## config.mk

```make
export PLATFORM = asap7
export DESIGN_NAME = branch_comp
export DESIGN_NICKNAME = d
export VERILOG_FILES = /design/src/rtl/branch_comp.sv
export SDC_FILE = /design/constraint.sdc
export NUM_CORES = 1
export LEC_CHECK = 0
export ABC_AREA = 1
export BUFFER_PORTS_ARGS = -buffer_cell BUFx2_ASAP7_75t_R
export CORE_MARGIN = 1.2
export CORE_UTILIZATION = 60
export CORNER = WC
export DETAILED_ROUTE_END_ITERATION = 8
export HOLD_SLACK_MARGIN = 10.0
export PLACE_DENSITY = 0.95
export SLEW_MARGIN = 25
export SYNTH_ARGS = -nofsm -noshare
export SYNTH_HDL_FRONTEND = slang
export SYNTH_SLANG_ARGS = --single-unit
```

## constraint.sdc

```tcl
# times in ps, capacitances in fF
create_clock -name clk -period 1270 [get_ports clk]
set_input_delay 254 -clock clk [delete_from_list [all_inputs] [get_ports clk]]
set_output_delay 254 -clock clk [all_outputs]
set_load 2 [all_outputs]
```

## src/rtl/branch_comp.sv

```systemverilog
// branch_comp: multi-cycle RISC-V branch comparator, one CHUNK of the operands per cycle, MSB chunk first
module branch_comp #(
   parameter int WIDTH = 32,
   parameter int CHUNK = 8
) (
   input  logic             clk,
   input  logic             rst_n,
   input  logic             in_valid,
   output logic             in_ready,
   input  logic [WIDTH-1:0] src_1,
   input  logic [WIDTH-1:0] src_2,
   input  logic [2:0]       op,
   input  logic             flush,
   output logic             out_valid,
   input  logic             out_ready,
   output logic             taken,
   output logic             equal,
   output logic             less,
   output logic             signed_less,
   output logic             illegal
);
   localparam int NCH = WIDTH / CHUNK;
   localparam int IW = (NCH > 1) ? $clog2(NCH) : 1;
   localparam logic [IW-1:0] TOP = IW'(NCH - 1);

   typedef enum logic [1:0] {IDLE, BUSY, DONE} state_t;

   state_t           state_q, state_d;
   logic [WIDTH-1:0] src1_q, src1_d, src2_q, src2_d;
   logic [2:0]       op_q, op_d;
   logic [IW-1:0]    idx_q, idx_d;
   logic             taken_q, taken_d, equal_q, equal_d, less_q, less_d;
   logic             slt_q, slt_d, ill_q, ill_d;
   logic [CHUNK-1:0] c1, c2;
   logic             ch_eq, ch_lt, ch_slt, ch_tk, decide;

   assign in_ready    = rst_n && (state_q == IDLE) && !flush;
   assign out_valid   = (state_q == DONE);
   assign taken       = taken_q;
   assign equal       = equal_q;
   assign less        = less_q;
   assign signed_less = slt_q;
   assign illegal     = ill_q;

   // next state: accept/latch in IDLE, one chunk compare per BUSY cycle, hold results in DONE
   always_comb begin
      state_d = state_q;
      src1_d  = src1_q;
      src2_d  = src2_q;
      op_d    = op_q;
      idx_d   = idx_q;
      taken_d = taken_q;
      equal_d = equal_q;
      less_d  = less_q;
      slt_d   = slt_q;
      ill_d   = ill_q;
      c1      = src1_q[CHUNK*idx_q +: CHUNK];
      c2      = src2_q[CHUNK*idx_q +: CHUNK];
      ch_eq   = (c1 == c2);
      ch_lt   = (c1 < c2);
      ch_slt  = ((idx_q == TOP) && (src1_q[WIDTH-1] != src2_q[WIDTH-1])) ? src1_q[WIDTH-1] : ch_lt;
      ch_tk   = (op_q[2] ? (op_q[1] ? ch_lt : ch_slt) : ch_eq) ^ op_q[0];
      decide  = !ch_eq || (idx_q == '0);
      if (flush) begin
         state_d = IDLE;
      end else begin
         case (state_q)
            IDLE: if (in_valid && in_ready) begin
               src1_d = src_1;
               src2_d = src_2;
               op_d   = op;
               idx_d  = TOP;
               if (op[2:1] == 2'b01) begin
                  state_d = DONE;
                  taken_d = 1'b0;
                  equal_d = 1'b0;
                  less_d  = 1'b0;
                  slt_d   = 1'b0;
                  ill_d   = 1'b1;
               end else begin
                  state_d = BUSY;
               end
            end
            BUSY: if (decide) begin
               state_d = DONE;
               taken_d = ch_tk;
               equal_d = ch_eq;
               less_d  = ch_lt;
               slt_d   = ch_slt;
               ill_d   = 1'b0;
            end else begin
               idx_d = idx_q - 1'b1;
            end
            DONE: if (out_ready) state_d = IDLE;
            default: state_d = IDLE;
         endcase
      end
   end

   // state, operand and result registers; reset clears everything asynchronously
   always_ff @(posedge clk or negedge rst_n) begin
      if (!rst_n) begin
         state_q <= IDLE;
         src1_q  <= '0;
         src2_q  <= '0;
         op_q    <= '0;
         idx_q   <= '0;
         taken_q <= 1'b0;
         equal_q <= 1'b0;
         less_q  <= 1'b0;
         slt_q   <= 1'b0;
         ill_q   <= 1'b0;
      end else begin
         state_q <= state_d;
         src1_q  <= src1_d;
         src2_q  <= src2_d;
         op_q    <= op_d;
         idx_q   <= idx_d;
         taken_q <= taken_d;
         equal_q <= equal_d;
         less_q  <= less_d;
         slt_q   <= slt_d;
         ill_q   <= ill_d;
      end
   end
endmodule

```

==> flow_metrics.tcl, run 1 <==
set metrics [dict create \
    synth_comb_area_leader "simple AND/OR/NAND/NOR gates" \
    remaining_drc_errors 0 \
    grt_first_pass_wirelength_um 1940 \
    clkSinkCount 76 \
    cts_root_buffer "BUFx2" \
    dpl.hpwl_um 921 \
    start_util 0.621 \
    ys_warn_count 1 \
    utilization 0.728 \
    grt_max_degree 47 \
    synth_compound_area_frac 0.219 \
    path_max_fanout 46 \
    critical-path-top-delay-family "simple AND/OR/NAND/NOR gates" \
    worstPathArrival_ps 874 \
    path_cells "BUFx3 -> AND4x1 -> AND2x2 -> INVx1 -> AND3x1 -> AO21x1 -> AO21x1 -> AND2x2 -> AO21x2" \
    synth_cell_types 32 \
    ys_seq_area_frac 0.458 \
    io_pins 79 \
    max_slew_margin 0.331 \
    routabilityCongestion 0.541 \
    insertion_delay_ps 100 \
    synthToLayoutAreaGrowth_pct 17.3 \
    synth_flop_cell "DFFASRHQNx1" \
    layout_min_cycle_time_ps 778 \
    cp.required_ps 1366 \
    layout.cells.non_filler 665 \
    n_fill_cell 521 \
    grt_pass1_vias 4166 \
    netlist_instances 435 \
    rows 37 \
    final_area_um2 73.9 \
    tightest_slew_ps 214 \
    synth_area_leaders "DFFASRHQNx1 (46%), NOR2x1 (18%), AO21x1 (9.9%)" \
    num_vias 4320 \
    start_kind "primary input" \
    final_net_count 658 \
    async_reset_ff_frac 1.00 \
    portBuffers 78 \
    worstSetupEndpointType "flop" \
    p_leak_nw 654 \
    die_area_um2 160 \
    synthAdderAreaFrac 0 \
    yosys-top-cells-count "NOR2x1 (127), DFFASRHQNx1 (76), AO21x1 (71)" \
    seq_power_share 0.334 \
    tns_ps 0 \
    drtPass1Iterations 2 \
    cts_max_path_buffers 2 \
    synth.top_cell.area_share 0.458 \
    hold_path_class "reg -> reg" \
    cts-buffers-inserted 9 \
    clock_skew_ps 12.0 \
    pre_cts_ws_ps 388 \
    cts_setup_buffers 0 \
    max_stage_delay_ps 129 \
    dr.first_iter.drc_count 159 \
    grt_util_all_layers 0.0920 \
    pwr-share-comb 0.527 \
    grt_overflow_total 0 \
    viasPerCell 6.50 \
    path_clk_slew_ps 52 \
    die_height_um 12.6 \
    switching_share 0.445 \
    avgSynthCellArea_um2 0.145 \
    finalMaxSlewViolations 0 \
    die_x_um 12.6 \
    ant_nets 0 \
    switchingPower_mw 0.101 \
    drive_gt1_frac 0.222 \
    setup-violations-final 0 \
    antenna_cells 0 \
    ir_drop_v 0.00123 \
    slowest_stage "AND2x2" \
    htree_levels 3 \
    placed_cells_incl_taps 649 \
    power.density_mw_per_mm2 3060 \
    cts_tree "done" \
    wire_per_inst_um 1.77 \
    outcome "finished clean" \
    fmax_mhz 1290 \
    clkPwrFrac 0.139 \
    ys_seq_elements 76 \
    hold_viol_final 0 \
    placed_area_um2 72.4 \
    max_cap_violations 0 \
    power_mw 0.226 \
    synth_simple_gate_area_frac 0.244 \
    intPower_mw 0.125 \
    fin_ws_ps 492 \
    cts_resized 0 \
    rsz0062_at_grt "false" \
    synthXorXnorAreaFrac 0.0109 \
    synthesis.area_um2 62.9 \
    worstPathBufferInverterCount 2 \
    post-synth-top-count-cell "NOR2x1" \
    core_um2 101 \
    yosysTopAreaCell "DFFASRHQNx1" \
    finalHoldWorstSlack_ps 99.3 \
    min_period_over_period 0.613 \
    routed_wl_um 1180 \
    hold_buffers 0 \
    path_class "in -> reg" \
]
layout make-up:
| cell class | count | area (um2) | area share |
|---|---|---|---|
| inverter | 24 | 1.20 | 0.0162 |
| clock buffer | 13 | 1.21 | 0.0164 |
| multi-input combinational | 309 | 29.8 | 0.404 |
| tie | 76 | 3.32 | 0.0450 |
| clock inverter | 3 | 0.219 | 0.00296 |
| sequential | 76 | 28.8 | 0.390 |
| tap | 74 | 2.16 | 0.0292 |
| timing repair buffer | 90 | 7.12 | 0.0963 |
path summary, 6_finish.rpt:
| kind | to | depth (start not counted) | slack [ps] | from |
|---|---|---|---|---|
| worst max-delay path | state_q[1] | 9 | 492 | rst_n |
| worst min-delay path | less | 2 | 99 | less |
| min in group asynchronous | src1_q[11] | 1 | 180 | rst_n |
| worst min register to register | less | 2 | 99 | less |
| worst max register to register | equal | 14 | 538 | idx_q[0] |
| max in group asynchronous | src1_q[0] | 2 | 887 | rst_n |
sequential cells by signal, indices dropped and copies added (netlist names):
register	cells
taken	1
state_q	2
illegal	1
equal	1
idx_q	2
op_q	3
src1_q	32
less	1
src2_q	32
signed_less	1
power groups by stage:
stage          Sequential, mW  Combinational, mW  Clock, mW
2_1_floorplan          0.0749              0.112          0
3_3_place_gp           0.0798              0.111          0
3_5_place_dp           0.0769              0.119          0
4_1_cts                0.0755              0.119     0.0317
5_1_grt                0.0764              0.125     0.0335
6_report               0.0755              0.119     0.0315
layout by cell type, fill, tap and decap left out:
master / Yosys / routed
BUFx10: 0 / 2
OAI22x1: 6 / 6
AO21x2: 2 / 2
NOR2x1: 127 / 127
OR3x1: 1 / 1
AO22x2: 3 / 3
BUFx2: 14 / 91
AND3x2: 1 / 1
BUFx3: 2 / 6
OR4x1: 1 / 1
DFFASRHQNx1: 76 / 76
INVx2: 3 / 3
AO21x1: 71 / 71
BUFx4f: 1 / 2
XNOR2x2: 1 / 1
NOR2x2: 2 / 2
BUFx12f: 5 / 2
INVx1: 19 / 19
OA211x2: 1 / 1
NAND2x2: 3 / 3
NOR3x1: 1 / 1
NAND2x1: 18 / 18
AND2x2: 5 / 5
AOI21x1: 10 / 10
OA21x2: 2 / 2
OAI21x1: 39 / 39
XOR2x1: 3 / 3
TIEHIx1: 1 / 76
AND3x1: 10 / 10
INVx6: 1 / 1
AND4x1: 2 / 2
INVx3: 1 / 4
worst register-to-register path, stage delays in order, from the launching register on:
cell,delay [ps]
DFFASRHQNx1,127
BUFx4f,52
BUFx3,40
INVx3,84
NOR2x1,63
NOR2x1,31
NOR2x1,34
NAND2x1,33
INVx1,24
NOR3x1,18
AND3x2,52
AND3x1,52
NOR2x1,29
INVx2,28
AO22x2,36
metal layers:
| metal | part of all wire | vias up | track usage | wire length [um] |
|---|---|---|---|---|
| M1 | - | 1643 | - | - |
| M2 | 0.35 | 2319 | 0.211 | 416 |
| M3 | 0.48 | 313 | 0.174 | 564 |
| M4 | 0.12 | 45 | 0.0273 | 138 |
| M5 | 0.050 | 0 | 0.0427 | 59 |
| M6 | 0 | 0 | 0 | 0 |
| M7 | 0 | - | 0 | 0 |
kinds of logic (layout without fill, tap and decap cells):
family / Yosys count / in the layout
AO/OA/AOI/OAI: 134 / 134
other: 1 / 76
buffers and inverters: 49 / 130
AND/OR/NAND/NOR: 171 / 171
flip-flops: 76 / 76
XOR/XNOR: 4 / 4
Power figures use the tool's default switching activity.
==> run 2, diff against run 1 <==
Settings changed: CORE_UTILIZATION 60 to 52, PLACE_DENSITY 0.95 to 0.89.
Clock period 1270 ps to 685 ps, I/O delays scaled along.
==> flow_metrics.tcl, run 2 (synthesized netlist as in run 1, its figures left out) <==
set metrics [dict create \
    outcome "finished clean" \
    htree_levels 3 \
    fmax_mhz 1640 \
    path_cells "BUFx3 -> NOR2x1 -> OAI21x1 -> NAND2x2 -> XOR2x1 -> NOR2x1 -> NAND2x2 -> INVx2 -> AND3x1 -> NOR2x1 -> INVx2 -> NAND2x1 -> OAI21x1" \
    tns_ps 0 \
    routed_wl_um 1210 \
    layout_min_cycle_time_ps 611 \
    clkSinkCount 76 \
    hold_path_class "in -> reg" \
    dpl.hpwl_um 913 \
    grt_max_degree 80 \
    worstPathArrival_ps 674 \
    hold_buffers 0 \
    power_mw 0.421 \
    dr.first_iter.drc_count 110 \
    setup-violations-final 0 \
    grt_first_pass_wirelength_um 1960 \
    synthToLayoutAreaGrowth_pct 17.8 \
    portBuffers 78 \
    cts_setup_buffers 0 \
    rows 40 \
    grt_pass1_vias 4139 \
    cts-buffers-inserted 9 \
    path_depth 13 \
    min_period_over_period 0.893 \
    wire_per_inst_um 1.80 \
    critical-path-top-delay-family "simple AND/OR/NAND/NOR gates" \
    num_vias 4315 \
    max_cap_violations 0 \
    top_regs "src1_q: 32 flops, src2_q: 32 flops, op_q: 3 flops" \
    path_clk_slew_ps 34 \
    crit_top_cell "NOR2x1" \
    clock_skew_ps 5.67 \
    cts_tree "done" \
    crit_path_start "idx_q[0]" \
    fin_ws_ps 73.6 \
    layout_common_cells "NOR2x1 (127), BUFx2 (84), DFFASRHQNx1 (76), TIEHIx1 (76), AO21x1 (71)" \
    rsz0062_at_grt "false" \
    ant_nets 0 \
    final_net_count 655 \
    grt_util_all_layers 0.0841 \
    layout.cells.non_filler 668 \
    finalMaxSlewViolations 0 \
    insertion_delay_ps 92 \
    grt_overflow_total 0 \
    die_area_um2 180 \
    cts_max_path_buffers 2 \
    power.density_mw_per_mm2 5680 \
    remaining_drc_errors 0 \
    rr_startpoint "idx_q[0]" \
    path_class "reg -> reg" \
    final_common_cell "NOR2x1" \
    cts_root_buffer "BUFx4" \
    worstPathBufferInverterCount 3 \
    tightest_slew_ps 204 \
    r2r_slack_ps 74 \
    worstSetupEndpointType "flop" \
    drive_gt1_frac 0.218 \
    p_leak_nw 660 \
    pre_cts_ws_ps 79.5 \
    endpoint "taken" \
    antenna_cells 0 \
    ir_drop_v 0.00251 \
    max_stage_delay_ps 111 \
    slowest_stage "BUFx3" \
    worst-r2r-cell-count 13 \
    io_pins 79 \
    path_max_fanout 37 \
    die_x_um 13.4 \
    placed_cells_incl_taps 650 \
    start_kind "flop" \
    start_util 0.534 \
    viasPerCell 6.46 \
    drtPass1Iterations 4 \
    die_height_um 13.4 \
    max_slew_margin 0.361 \
    r2r_end "taken" \
    routabilityCongestion 0.582 \
    hold_viol_final 0 \
    cts_resized 0 \
    cp.required_ps 747 \
    core_um2 118 \
]
-- run 2: worst min-delay path by stage --
stage	startpoint	end	slack (ps)	cells past startpoint
after floorplan	src1_q[18]	src1_q[18]	101	2
after global placement	less	less	100	2
after detailed placement	less	less	102	2
after CTS	src_2[17]	src2_q[17]	70	2
after global routing	src_2[5]	src2_q[5]	66	2
final	src_2[5]	src2_q[5]	71	2
-- run 2: cell type report --
type	instances	area, um2
timing repair buffer	87	7.00
tie	76	3.32
clock inverter	1	0.0729
sequential	76	28.8
tap	80	2.33
multi-input combinational	309	29.8
fill	647	43.7
inverter	24	1.20
clock buffer	15	1.56
-- run 2: per-stage QoR --
| step | utilization | hold slack (ps) | instance area, um2 |
|---|---|---|---|
| after floorplan | - | 101 | 66.2 |
| after global placement | 0.610 | 100 | 71.9 |
| after detailed placement | 0.610 | 102 | 71.9 |
| after CTS | 0.624 | 69.9 | 73.5 |
| after global routing | 0.629 | 65.9 | 74.1 |
| final | 0.629 | 71.4 | 74.1 |
-- run 2: report_power, final --
group | leakage (nW) | internal, mW | switching, mW
Clock | 26.3 | 0.0310 | 0.0329
Combinational | 458 | 0.0873 | 0.128
Sequential | 175 | 0.118 | 0.0225
Total | 660 | 0.237 | 0.183
-- run 2: layer usage --
metal  part of all wire  up-vias  global-route usage  routed length [um]
M1                    -     1635                   -                   -
M2                 0.37     2352               0.198                 440
M3                 0.48      275               0.158                 578
M4                 0.11       53              0.0258                 128
M5                0.047        0              0.0327                  57
M6                    0        0                   0                   0
M7                    0        -                   0                   0
